===== src/rtl/uart_pkg.sv =====
// rtl/uart_pkg.sv - shared types and helpers for the arbitrated UART transmitter
package uart_pkg;

  // Divider field width in the config struct; the top zero-extends its DIV_W-bit divider into it.
  localparam int unsigned CFG_DIV_W = 32;

  typedef enum logic [2:0] {
    ST_IDLE   = 3'd0,
    ST_START  = 3'd1,
    ST_DATA   = 3'd2,
    ST_PARITY = 3'd3,
    ST_STOP1  = 3'd4,
    ST_STOP2  = 3'd5
  } uart_state_e;

  typedef struct packed {
    logic [CFG_DIV_W-1:0] div;
    logic                 parity_en;
    logic                 parity_type;
    logic                 stop2;
    logic [3:0]           data_bits;
  } uart_cfg_t;

  // Requested data-bit count limited to the legal 5..8 range.
  function automatic logic [3:0] clamp_data_bits(input logic [3:0] n);
    logic [3:0] r;
    if (n < 4'd5) begin
      r = 4'd5;
    end else if (n > 4'd8) begin
      r = 4'd8;
    end else begin
      r = n;
    end
    return r;
  endfunction

  // XOR of the low n data bits, inverted for odd parity.
  function automatic logic calc_parity(input logic [7:0] d, input logic [3:0] n,
                                       input logic odd);
    logic p;
    p = odd;
    for (int i = 0; i < 8; i++) begin
      if (i < int'(n)) begin
        p = p ^ d[i];
      end
    end
    return p;
  endfunction

endpackage


===== src/rtl/uart_tx_core.sv =====
// rtl/uart_tx_core.sv - UART serializer: baud counter, bit counter and frame FSM
module uart_tx_core
  import uart_pkg::*;
#(
  parameter int unsigned DIV_W = 16
) (
  input  logic       clk_i,
  input  logic       arst_ni,
  input  logic       start_i,
  input  uart_cfg_t  cfg_i,
  input  logic [7:0] data_i,
  output logic       tx_o,
  output logic       busy_o
);

  uart_state_e          state_q;
  uart_state_e          state_d;
  uart_cfg_t            cfg_q;
  logic [7:0]           shreg_q;
  logic                 par_q;
  logic [DIV_W-1:0]     baud_cnt_q;
  logic [2:0]           bit_cnt_q;
  logic [CFG_DIV_W-1:0] div_eff;
  logic [3:0]           n_bits;
  logic                 bit_end;
  logic                 last_data;

  // A zero divider behaves as one cycle per bit.
  assign div_eff   = (cfg_q.div == '0) ? CFG_DIV_W'(1) : cfg_q.div;
  assign bit_end   = (CFG_DIV_W'(baud_cnt_q) == (div_eff - CFG_DIV_W'(1)));
  assign n_bits    = clamp_data_bits(cfg_q.data_bits);
  assign last_data = ({1'b0, bit_cnt_q} == (n_bits - 4'd1));

  // State register; reset aborts any frame in flight.
  always_ff @(posedge clk_i or negedge arst_ni) begin
    if (!arst_ni) begin
      state_q <= ST_IDLE;
    end else begin
      state_q <= state_d;
    end
  end

  // Next-state and line output.
  always_comb begin
    state_d = state_q;
    tx_o    = 1'b1;
    busy_o  = (state_q != ST_IDLE);
    case (state_q)
      ST_IDLE: begin
        if (start_i) begin
          state_d = ST_START;
        end
      end
      ST_START: begin
        tx_o = 1'b0;
        if (bit_end) begin
          state_d = ST_DATA;
        end
      end
      ST_DATA: begin
        tx_o = shreg_q[0];
        if (bit_end && last_data) begin
          state_d = cfg_q.parity_en ? ST_PARITY : ST_STOP1;
        end
      end
      ST_PARITY: begin
        tx_o = par_q;
        if (bit_end) begin
          state_d = ST_STOP1;
        end
      end
      ST_STOP1: begin
        if (bit_end) begin
          state_d = cfg_q.stop2 ? ST_STOP2 : ST_IDLE;
        end
      end
      ST_STOP2: begin
        if (bit_end) begin
          state_d = ST_IDLE;
        end
      end
      default: begin
        state_d = ST_IDLE;
      end
    endcase
  end

  // Frame datapath: capture on start, then pace bits and shift data out LSB first.
  always_ff @(posedge clk_i or negedge arst_ni) begin
    if (!arst_ni) begin
      cfg_q      <= '0;
      shreg_q    <= '0;
      par_q      <= 1'b0;
      baud_cnt_q <= '0;
      bit_cnt_q  <= '0;
    end else if (state_q == ST_IDLE) begin
      baud_cnt_q <= '0;
      bit_cnt_q  <= '0;
      if (start_i) begin
        cfg_q   <= cfg_i;
        shreg_q <= data_i;
        par_q   <= calc_parity(data_i, clamp_data_bits(cfg_i.data_bits), cfg_i.parity_type);
      end
    end else if (bit_end) begin
      baud_cnt_q <= '0;
      if (state_q == ST_DATA) begin
        shreg_q   <= {1'b0, shreg_q[7:1]};
        bit_cnt_q <= last_data ? 3'd0 : (bit_cnt_q + 3'd1);
      end
    end else begin
      baud_cnt_q <= baud_cnt_q + DIV_W'(1);
    end
  end

endmodule


===== src/rtl/uart_tx_arbiter.sv =====
// rtl/uart_tx_arbiter.sv - round-robin arbiter feeding bytes from several requesters to one UART
module uart_tx_arbiter
  import uart_pkg::*;
#(
  parameter int unsigned NUM_REQ = 4,
  parameter int unsigned DIV_W   = 16
) (
  input  logic                       clk_i,
  input  logic                       arst_ni,
  input  logic [DIV_W-1:0]           cfg_clk_div_i,
  input  logic                       cfg_parity_en_i,
  input  logic                       cfg_parity_type_i,
  input  logic                       cfg_stop2_i,
  input  logic [3:0]                 cfg_data_bits_i,
  input  logic [NUM_REQ-1:0][7:0]    req_data_i,
  input  logic [NUM_REQ-1:0]         req_valid_i,
  output logic [NUM_REQ-1:0]         req_ready_o,
  output logic                       tx_o,
  output logic                       busy_o,
  output logic [$clog2(NUM_REQ)-1:0] grant_id_o
);

  localparam int unsigned ID_W = $clog2(NUM_REQ);

  logic [ID_W-1:0]    ptr_q;
  logic [ID_W-1:0]    grant_q;
  logic [ID_W-1:0]    sel;
  logic               found;
  logic               handshake;
  logic               core_busy;
  logic [NUM_REQ-1:0] ready_vec;
  uart_cfg_t          cfg_d;

  // Round-robin pick: first valid requester after the last one granted.
  always_comb begin
    found = 1'b0;
    sel   = '0;
    for (int i = 1; i <= int'(NUM_REQ); i++) begin
      logic [ID_W-1:0] cand;
      cand = ID_W'((int'(ptr_q) + i) % int'(NUM_REQ));
      if (!found && req_valid_i[cand]) begin
        found = 1'b1;
        sel   = cand;
      end
    end
  end

  assign handshake = !core_busy && found;
  assign ready_vec = handshake ? (NUM_REQ'(1) << sel) : '0;
  // Ready is forced low while reset is held so no requester sees a spurious acceptance.
  assign req_ready_o = arst_ni ? ready_vec : '0;

  // Live configuration presented to the core; it is sampled only in the handshake cycle.
  always_comb begin
    cfg_d             = '0;
    cfg_d.div         = CFG_DIV_W'(cfg_clk_div_i);
    cfg_d.parity_en   = cfg_parity_en_i;
    cfg_d.parity_type = cfg_parity_type_i;
    cfg_d.stop2       = cfg_stop2_i;
    cfg_d.data_bits   = cfg_data_bits_i;
  end

  // Pointer and in-flight grant move only on an accepted handshake.
  always_ff @(posedge clk_i or negedge arst_ni) begin
    if (!arst_ni) begin
      ptr_q   <= ID_W'(NUM_REQ - 1);
      grant_q <= '0;
    end else if (handshake) begin
      ptr_q   <= sel;
      grant_q <= sel;
    end
  end

  assign grant_id_o = grant_q;
  assign busy_o     = core_busy;

  uart_tx_core #(
    .DIV_W (DIV_W)
  ) u_core (
    .clk_i   (clk_i),
    .arst_ni (arst_ni),
    .start_i (handshake),
    .cfg_i   (cfg_d),
    .data_i  (req_data_i[sel]),
    .tx_o    (tx_o),
    .busy_o  (core_busy)
  );

endmodule


===== config.mk =====
export PLATFORM = asap7
export DESIGN_NAME = uart_tx_arbiter
export DESIGN_NICKNAME = d
export VERILOG_FILES = /design/src/rtl/uart_pkg.sv /design/src/rtl/uart_tx_core.sv /design/src/rtl/uart_tx_arbiter.sv
export SDC_FILE = /design/constraint.sdc
export NUM_CORES = 1
export LEC_CHECK = 0
export ABC_AREA = 0
export BUFFER_PORTS_ARGS = -buffer_cell BUFx2_ASAP7_75t_R
export CAP_MARGIN = 20
export CELL_PAD_IN_SITES_DETAIL_PLACEMENT = 1
export CELL_PAD_IN_SITES_GLOBAL_PLACEMENT = 1
export CORE_MARGIN = 1
export CORE_UTILIZATION = 47
export CORNER = BC
export CTS_CLUSTER_DIAMETER = 25
export DETAILED_ROUTE_END_ITERATION = 12
export PLACE_DENSITY = 0.85
export SETUP_SLACK_MARGIN = 10.0
export SLEW_MARGIN = 15
export SYNTH_ARGS = -nofsm -noshare
export SYNTH_HDL_FRONTEND = slang
export SYNTH_SLANG_ARGS = --single-unit

===== constraint.sdc =====
# times in ps, capacitances in fF
create_clock -name clk_i -period 458 [get_ports clk_i]
set_input_delay 22.9 -clock clk_i [delete_from_list [all_inputs] [get_ports clk_i]]
set_output_delay 22.9 -clock clk_i [all_outputs]
set_load 1 [all_outputs]

# Word level (Yosys, flattened, before mapping)

Cells that the tools add are included.

Flip-flop bits (word level): 57
Input port bits: 61
Output and inout port bits: 8
Logic and storage cells: 145

Add/sub/neg operators: 8
Order comparisons: 17
Eq/ne operators: 13
Shift-type cells: 1
Multiplexer cells: 69
Bitwise logic cells: 8
Reductions and logical operators: 18

Operators with widths:

| kind                                                                   | number |
|---|---|
| 16-bit two-way mux                                                     | 3 |
| 8-bit two-way mux                                                      | 5 |
| 3-bit two-way mux                                                      | 12 |
| 16-bit by 32-bit equality test with 1-bit output                       | 1 |
| 32-bit zero test                                                       | 1 |
| 4-bit two-way mux                                                      | 8 |
| 32-bit by 1-bit subtractor with 32-bit output (second input constant)  | 1 |
| 1-bit two-way mux                                                      | 30 |
| 3-bit one-hot mux with 6 select lines                                  | 1 |
| 16-bit by 1-bit adder with 16-bit output (second input constant)       | 1 |
| 8-bit binary-select mux with 2-bit select                              | 1 |
| 3-bit by 4-bit < comparator with 1-bit output (first input constant)   | 4 |
| 2-bit by 3-bit < comparator with 1-bit output (second input constant)  | 5 |
| 2-bit by 1-bit != test with 1-bit output (second input constant)       | 5 |
| 1-bit binary-select mux with 2-bit select                              | 4 |
| 4-bit > comparator (second input constant)                             | 2 |
| 1-bit by 4-bit < comparator with 1-bit output (first input constant)   | 2 |
| 2-bit by 4-bit < comparator with 1-bit output (first input constant)   | 2 |
| 4-bit by 3-bit < comparator with 1-bit output (second input constant)  | 2 |
| 2-bit two-way mux                                                      | 4 |
| 1-bit XOR                                                              | 8 |
| 3-bit by 2-bit equality test with 1-bit output (second input constant) | 2 |
| 3-bit equality test (second input constant)                            | 2 |
| 6-bit AND reduction                                                    | 1 |
| other kinds (16)                                                       | 27 |

# Longest topological paths before layout

Gate-level depths: netlist of the first run.

Depth in word-level cells: 46
Gate-level depth with buffers: 13
Depth with buffers taken out: 10

# Modules after synthesis

Synthesis of the first run repeated with hierarchy kept, for this count alone.

Cells, all modules: 608
Area total of the unflattened synthesis: 81.706 sq um

Modules (own cells, without submodules):

| module          | instances | cells each | area each (sq um) | seq. area each (sq um) |
|---|---|---|---|---|
| uart_tx_core    | 1         | 522        | 72.638            | 26.157 |
| uart_tx_arbiter | 1         | 86         | 9.069             | 1.516 |

# Worst setup path after synthesis of the first run

No wires, ideal clock.

Kind: reg-to-reg
Start point: reg u_core.cfg_q[8] in the netlist's numbering
End point: reg u_core.shreg_q[4]
Library setup time: 14.6 ps
Arrival: 320.4 ps
Required time: 443.4 ps
Setup slack: 123.0 ps
Stages on the path, launching flop included: 14
Buffers on the path: 3
Clock period less this slack: 335.0 ps
Cells stage by stage: DFFASRHQNx1 AND4x1 BUFx6f AND5x2 AND4x1 XNOR2x1 AND5x2 AND4x2 NOR2x2 OR3x1 BUFx6f BUFx12f NAND2x1 OA21x2

Word-level cells in the longest chain between the ends: 6

RTL lines:

| item                                                 | line                | RTL |
|---|---|---|
| from (decl)                                          | uart_tx_core.sv:18  | `uart_cfg_t cfg_q;` |
| from (signal assigned)                               | uart_tx_core.sv:100 | `cfg_q <= cfg_i;` |
| 32-bit zero test                                     | uart_tx_core.sv:29  | `assign div_eff = (cfg_q.div == '0) ? CFG_DIV_W'(1) : cfg_q.div;` |
| 16-bit two-way mux (*)                               | uart_tx_core.sv:29  |  |
| 32-bit by 1-bit subtractor with 32-bit output (*)    | uart_tx_core.sv:30  | `assign bit_end = (CFG_DIV_W'(baud_cnt_q) == (div_eff - CFG_DIV_W'(1)));` |
| 16-bit by 32-bit equality test with 1-bit output (*) | uart_tx_core.sv:30  |  |
| 2-bit nonzero test (no source line) (*)              | -                   |  |
| 3-bit AND reduction (no source line) (*)             | -                   |  |
| to (signal assigned)                                 | uart_tx_core.sv:101 | `shreg_q <= data_i;` |
| to (signal assigned)                                 | uart_tx_core.sv:107 | `shreg_q <= {1'b0, shreg_q[7:1]};` |
| to (decl)                                            | uart_tx_core.sv:19  | `logic [7:0] shreg_q;` |

Mark *: on every way between the ends. The rest lies on a longest branch, timed or not.
A chain may end at the register's enable or synchronous reset.

# Worst setup path after layout of the first run

Start point: reg u_core.cfg_q[8] in the netlist's numbering
End point: reg u_core.shreg_q[0]

Same word-level chain as after synthesis.

==> results of run 1 <==
repair_timing:
| item | in CTS | in global routing |
|---|---|---|
| setup buffers | 0 | 0 |
| hold buffers | 28 | 2 |
| endpoints found under the hold margin | 21 | 2 |
power groups by stage:
stage	sequential, W	clock, W	combinational, W
2_1_floorplan	0.000367	0	0.000805
3_3_place_gp	0.000386	0	0.000843
3_5_place_dp	0.000388	0	0.000857
4_1_cts	0.000385	0.000171	0.000865
5_1_grt	0.000393	0.000177	0.000904
6_report	0.000386	0.000170	0.000866
metal layers:
metal / wire length, um / global-route usage, %
M2: 531 / 21.5
M3: 699 / 20.5
M4: 119 / 3.33
M5: 38 / 2.90
M6: 0 / 0
M7: 0 / 0
cell usage after synthesis:
cell type / number
XNOR2x1: 1
AO32x1: 3
BUFx2: 15
NAND2x1: 33
BUFx12f: 1
OA21x2: 21
OAI21x1: 12
AND4x1: 12
OR4x1: 3
OR3x1: 17
AND2x2: 35
XOR2x2: 14
AOI22x1: 1
AND3x1: 31
TIEHIx1: 1
AO221x1: 8
OA31x2: 7
BUFx3: 1
NAND3x1: 1
AO21x1: 46
AOI211x1: 4
AND5x1: 6
OR5x1: 2
OR2x2: 10
AND5x2: 2
AOI21x1: 3
OA211x2: 13
XNOR2x2: 16
BUFx6f: 2
AO22x1: 1
AND4x2: 1
INVx1: 29
NOR2x1: 27
OA22x2: 1
DFFASRHQNx1: 57
NOR2x2: 1
NOR3x1: 1
through the flow:
stage | cell area, um2 | utilization (%) | hold slack, ps
after floorplan | 62.7 | - | -2.89
final | 72.6 | 58.1 | 2.21
after detailed placement | 68.5 | 54.8 | 38.0
after CTS | 72.5 | 58.0 | 0.595
after global routing | 72.6 | 58.1 | 0.0154
after global placement | 68.5 | 54.8 | 37.6
sequential cells by signal (all words and copies together) (netlist names):
signal	count
grant_id_o	2
ptr_q	2
u_core.baud_cnt_q	16
u_core.bit_cnt_q	3
u_core.cfg_q	22
u_core.par_q	1
u_core.shreg_q	8
u_core.state_q	3
area by class of cell:
class	count	area [um2]
sequential	57	21.6
tie	57	2.49
clock buffer	14	1.85
tap	82	2.39
timing repair buffer	100	7.32
fill	946	52.3
inverter	29	1.27
multi-input combinational	333	35.6
clock inverter	1	0.0729
critical path: stages (launching register included):
cell and delay, ps:
DFFASRHQNx1 53, AND4x1 49, AND2x2 26, AND4x1 26
XNOR2x2 22, AND5x1 30, AND4x2 35, NOR2x2 28
OR3x1 61, NAND2x1 19, OA21x2 18
kinds of logic after synthesis:
logic type / count (synthesis) / share of synthesized area (%)
flops: 57 / 35.9
compound gates: 120 / 22.6
xor+xnor: 31 / 8.27
other cells: 1 / 0.0726
buf+inv: 48 / 4.98
simple gates: 182 / 28.2
final timing paths:
kind | from | endpoint | slack, ps | cells past startpoint
min in group asynchronous | arst_ni | u_core.shreg_q[7] | 15 | 1
min | cfg_clk_div_i[7] | u_core.cfg_q[14] | 2 | 3
max | u_core.cfg_q[8] | u_core.shreg_q[0] | 70 | 10
max reg2reg | u_core.cfg_q[8] | u_core.shreg_q[0] | 70 | 10
min reg2reg | grant_id_o[1] | grant_id_o[1] | 41 | 1
max in group asynchronous | arst_ni | ptr_q[1] | 361 | 1
placed cells by master (no fill, tap or decap), drive strengths merged:
cell type / n
AND2: 35
AND3: 31
AND4: 13
AND5: 8
AO21: 46
AO22: 1
AO221: 8
AO32: 3
AOI21: 3
AOI211: 4
AOI22: 1
BUF: 114
DFFASRHQN: 57
INV: 30
NAND2: 33
NAND3: 1
NOR2: 28
NOR3: 1
OA21: 21
OA211: 13
OA22: 1
OA31: 7
OAI21: 12
OR2: 10
OR3: 17
OR4: 3
OR5: 2
TIEHI: 57
XNOR2: 17
XOR2: 14
==> qor.txt, run 1 <==
Max frequency: 2580 MHz
Internal Pwr Total: 0.000838 W
Share of layout cells above drive strength 1: 39.9%
Slew Limit Headroom: 32.4%
Mapped Area: 60.3 um2
Placeable Area: 125 um2
Period utilization: 84.7%
IO Pins: 69
Max IR drop VDD: 0.00835 V
Drt via density: 6.96
# nets final: 648
Critical Path RT: 490 ps
Cell taking the most area after synthesis: DFFASRHQNx1
Root Buffer: BUFx4
Setup crit end kind: register
Maximum fanout along the worst path: 19
Remaining Overflow, GRT: 0
Avg Cell Area, Syn: 0.137 um2
GPL Wtd Cong: 0.570
Mapped Cells: 439
WL per Instance: 2.06 um
CTS Sinks: 57
Synth Register Bits: 57
Critical path launch point type: register
First-pass GRT wire length: 2240 um
Die extent in y: 13.3 um
Pwr/cell area: 19,600 mW/mm2
Minimum clock period after layout: 388 ps
Seq/Total Area, Yosys: 35.9%
Sw frac: 41.1%
Initial DRC Count: 98
Crit path kind: register to register
Detailed Routing Iterations Pass 1: 4
CP arrival: 420 ps
Status: finished, final reports clean
Area of the die: 178 um2
Flop pwr share: 27.1%
Setup WS pre-CTS: 77.1 ps
Bufs on Longest Clock Path: 2
Combinational share of power: 60.9%
Die span in x: 13.3 um
Antenna diodes: 0
Final std cells w/o fill: 673
Via count: 4,682
Area grow syn2layout: 20.5%
Port buffer count: 68
Max Cap Viol: 0
Final WL: 1390 um
Clk pwr share: 11.9%
DR DRC count: 0
Routed Antenna Nets: 0
Ys Warns: 1
Gr usage total: 9.86%
Synth top area cells: DFFASRHQNx1 (36%), AO21x1 (6.7%), AND2x2 (5.1%)
Final hold violation count: 0
CTS clk-pin slew, worst paths: 14 ps
Final setup margin: 70.2 ps
Clock Skews: 3.16 ps
Skew-Pair Late Insertion Delay: 46 ps
Tightest Hold Check Type: input pin to register
Slew @ Worst Pin: 216 ps
Dpl cells: 628
Number of CTS-inserted buffers: 9
Sw Pwr: 0.000584 W
Max Slew Vio Count: 0
Post_cts resized: 0
RSZ-0062 raised after global routing: no
Synth top area share: 35.9%
Setup_tns: 0 ps
Rows: 41
H-tree depth: 3
Largest net degree at the start of global routing: 62
Number of global-route vias before repair: 4,495
Post-DP HPWL: 1050 um
Total power: 0.00142 W
Post-synth cell types: 37
Initial Util: 48.2%
TritonCTS clock tree: done
LEAKAGE: 37.7 nW
Setup Viol. Count Final: 0
Power figures use the tool's default switching activity.
==> run 2, diff against run 1 <==
Settings changed: ABC_AREA 0 to 1, CORE_UTILIZATION 47 to 42, PLACE_DENSITY 0.85 to 0.81.
Clock period 458 ps to 340 ps, I/O delays scaled along.
==> qor.txt, run 2 <==
Ys Warns: 1 (unchanged)
Max IR drop VDD: 0.00325 V (-61%)
Die extent in y: 15.1 um (+13%)
Sw frac: 39.0% (-2.1 points)
Maximum fanout along the worst path: 6 (-13)
IO Pins: 69 (unchanged)
Setup WS pre-CTS: -8.24 ps (-85.3 ps)
RSZ-0062 raised after global routing: yes
Pwr/cell area: 9390 mW/mm2 (-52%)
Wire length on M3: 950 um (+36%)
Placed cell areas: 82.9 um2 (+21%)
Largest register FFs: 22 (unchanged)
Largest reg by FF count: u_core.cfg_q
TritonCTS clock tree: done
LEAKAGE: 53.8 nW (+43%)
Seq/Total Area, Yosys: 30.2% (-5.7 points)
Skew-Pair Late Insertion Delay: 47 ps (about the same)
Biggest regs: u_core.cfg_q: 22 flops, u_core.baud_cnt_q: 16 flops, u_core.shreg_q: 8 flops
Final setup margin: 9.57 ps (-60.6 ps)
First-pass GRT wire length: 2670 um (+19%)
Critical Path RT: 372 ps (-117 ps)
Slew Limit Headroom: 72.8% (+40 points)
Bufs on Longest Clock Path: 2 (unchanged)
Combinational share of power: 47.1% (-14 points)
Internal Pwr Total: 0.000533 W (-36%)
Period utilization: 97.2% (+13 points)
Synth Register Bits: 57 (unchanged)
Minimum clock period after layout: 330 ps (-57.4 ps)
Setup crit end kind: register
Die span in x: 15.1 um (+13%)
Post-DP HPWL: 1270 um (+21%)
Crit path kind: register to register
Max Cap Viol: 0 (unchanged)
Sw Pwr: 0.000340 W (-42%)
Most frequent cell after synthesis: NOR2x1
Area grow syn2layout: 30.0%
Reg-to-Reg Start: ptr_q[0]
Clk pwr share: 26.3% (+14 points)
Final hold violation count: 0 (unchanged)
# nets final: 887 (+37%)
Detailed Routing Iterations Pass 1: 3 (-1)
Initial DRC Count: 58 (-41%)
GPL Wtd Cong: 0.525 (-7.9%)
Mapped Cells: 598 (+36%)
Cell taking the most area after synthesis: DFFASRHQNx1
CTS clk-pin slew, worst paths: 16 ps (+2 ps)
Synth top area cells: DFFASRHQNx1 (30%), NOR2x1 (12%), NAND2x1 (8.1%)
Top cells by count, synth: NOR2x1 (101), INVx1 (95), NAND2x1 (66), DFFASRHQNx1 (57), OAI21x1 (45)
Share of layout cells above drive strength 1: 36.1% (-3.8 points)
Via count: 5,609 (+20%)
Most common cell after layout, fill and taps aside: BUFx2
CP arrival: 363 ps (-57 ps)
CP startpoint: ptr_q[0]
H-tree depth: 3 (unchanged)
Most frequent cells in the layout: BUFx2 (115), NOR2x1 (94), INVx1 (90)
Setup Viol. Count Final: 0 (unchanged)
Mapped Area: 71.6 um2 (+19%)
DR DRC count: 0 (unchanged)
Post-synth cell types: 33 (-11%)
Post-synth top flop: DFFASRHQNx1
Rows: 48 (+17%)
Gr usage total: 9.05% (-0.81 points)
CTS Sinks: 57 (unchanged)
Number of global-route vias before repair: 5,647 (+26%)
Tightest Hold Check Type: input pin to asynchronous set/reset pin
M2 Routed Length: 610 um (+15%)
Max frequency: 3030 MHz (+17%)
Max Slew Vio Count: 0 (unchanged)
Largest net degree at the start of global routing: 36 (-42%)
Routed Antenna Nets: 0 (unchanged)
Antenna diodes: 0 (unchanged)
Critical path launch point type: register
Final WL: 1700 um (+23%)
Worst reg2reg setup slack: 10 ps (-61 ps)
Root Buffer: BUFx4
Drt via density: 6.05 (-13%)
Clock Skews: 3.88 ps (+0.720 ps)
Design Area, Final: 93.0 um2 (+28%)
Synth top area share: 30.2% (-5.7 points)
Hold_ws: 3.32 ps (+1.11 ps)
Flop pwr share: 26.7% (-0.4 points)
Number of CTS-inserted buffers: 9 (unchanged)
Port buffer count: 68 (unchanged)
DR WL M4: 108 um (-9.2%)
Status: finished, final reports clean
Initial Util: 42.4% (-5.8 points)
Ys async rst share: 100% (unchanged)
WL per Instance: 1.83 um (-11%)
Area of the die: 227 um2 (+28%)
Remaining Overflow, GRT: 0 (unchanged)
Slew @ Worst Pin: 86.9 ps (-130 ps)
Avg Cell Area, Syn: 0.120 um2 (-13%)
Placeable Area: 169 um2 (+35%)
[run 2: cell types whose count changed after synthesis, sizes merged, moves of 12 or more]
cell and delta:
NOR2 +76, OA211 -12, OR3 -16, XOR2 +13
XNOR2 -13, INV +69, NAND2 +36, OAI21 +33
AOI21 +40
[run 2: repair_timing]
item / in CTS / in global routing
hold buffers: 47 / 0
pin swaps: 5 / 27
gates resized for setup: 6 / 24
endpoints found under the hold margin: 42 / 0
endpoints found under the setup margin: 28 / 27
setup buffers: 9 / 25
cloned: 1 / 2
[run 2: power by group through the flow]
stage	Combinational [W]	Clock, W	Sequential (W)
global route	0.000428	0.000238	0.000234
finish	0.000411	0.000229	0.000233
floorplan	0.000291	0	0.000237
detailed placement	0.000351	0	0.000237
CTS	0.000373	0.000231	0.000233
global placement	0.000344	0	0.000236
[run 2: kinds of logic (layout without fill, tap and decap cells)]
kind of cell,count (synthesis),count (layout),share of synthesized area (%)
AO/OA/AOI/OAI,145,145,21.8
XOR/XNOR,31,31,6.95
buffers and inverters,117,294,8.46
flip-flops,57,57,30.2
other,1,57,0.0611
AND/OR/NAND/NOR,247,247,32.6
[run 2: worst paths after layout]
path	endpoint	depth (start not counted)
min reg2reg	u_core.bit_cnt_q[2]	1
max	u_core.par_q	18
max reg2reg	u_core.par_q	18
max in group asynchronous	u_core.shreg_q[7]	4
min in group clk_i	u_core.cfg_q[6]	4
min	u_core.baud_cnt_q[4]	3
[run 2: layer usage]
layer	global-route usage, %	up-vias	part of all wire (%)
M7	0	-	0
M2	18.1	3089	36
M5	2.12	0	1.8
M1	-	2274	-
M6	0	0	0
M4	2.58	29	6.4
M3	20.7	217	56
[run 2: layout make-up]
class                           instances  area [um2]
Fill cell                            1265        75.6
Multi-Input combinational cell        423        45.2
Sequential cell                        57        21.6
Timing Repair Buffer                  180        14.6
Inverter                               98        4.43
Tap cell                               96        2.80
Tie cell                               57        2.49
Clock buffer                           13        1.68
Clock inverter                          3       0.248
[run 2: through the flow]
stage	TNS (ps)	power [W]	utilization, %	cells
floorplan	0	0.000528	-	654
global placement	0	0.000581	49.2	827
detailed placement	-8.24	0.000589	49.2	827
CTS	0	0.000836	53.0	900
global route	-4.25	0.000901	55.2	927
finish	0	0.000873	55.2	927
[run 2: worst max-delay path, cell delays in order, from the launching register on]
cell         delay (ps)
DFFASRHQNx1          43
BUFx6f               18
BUFx6f               16
BUFx4f               15
NAND2x1              10
AOI21x1               9
NOR2x1               16
BUFx3                17
OAI21x1               7
OAI21x1              21
BUFx3                25
AND2x2               17
OAI21x1               7
NAND2x1              13
XOR2x2               28
XNOR2x2              26
OAI21x1               6
NAND2x1               8
AOI21x1               9
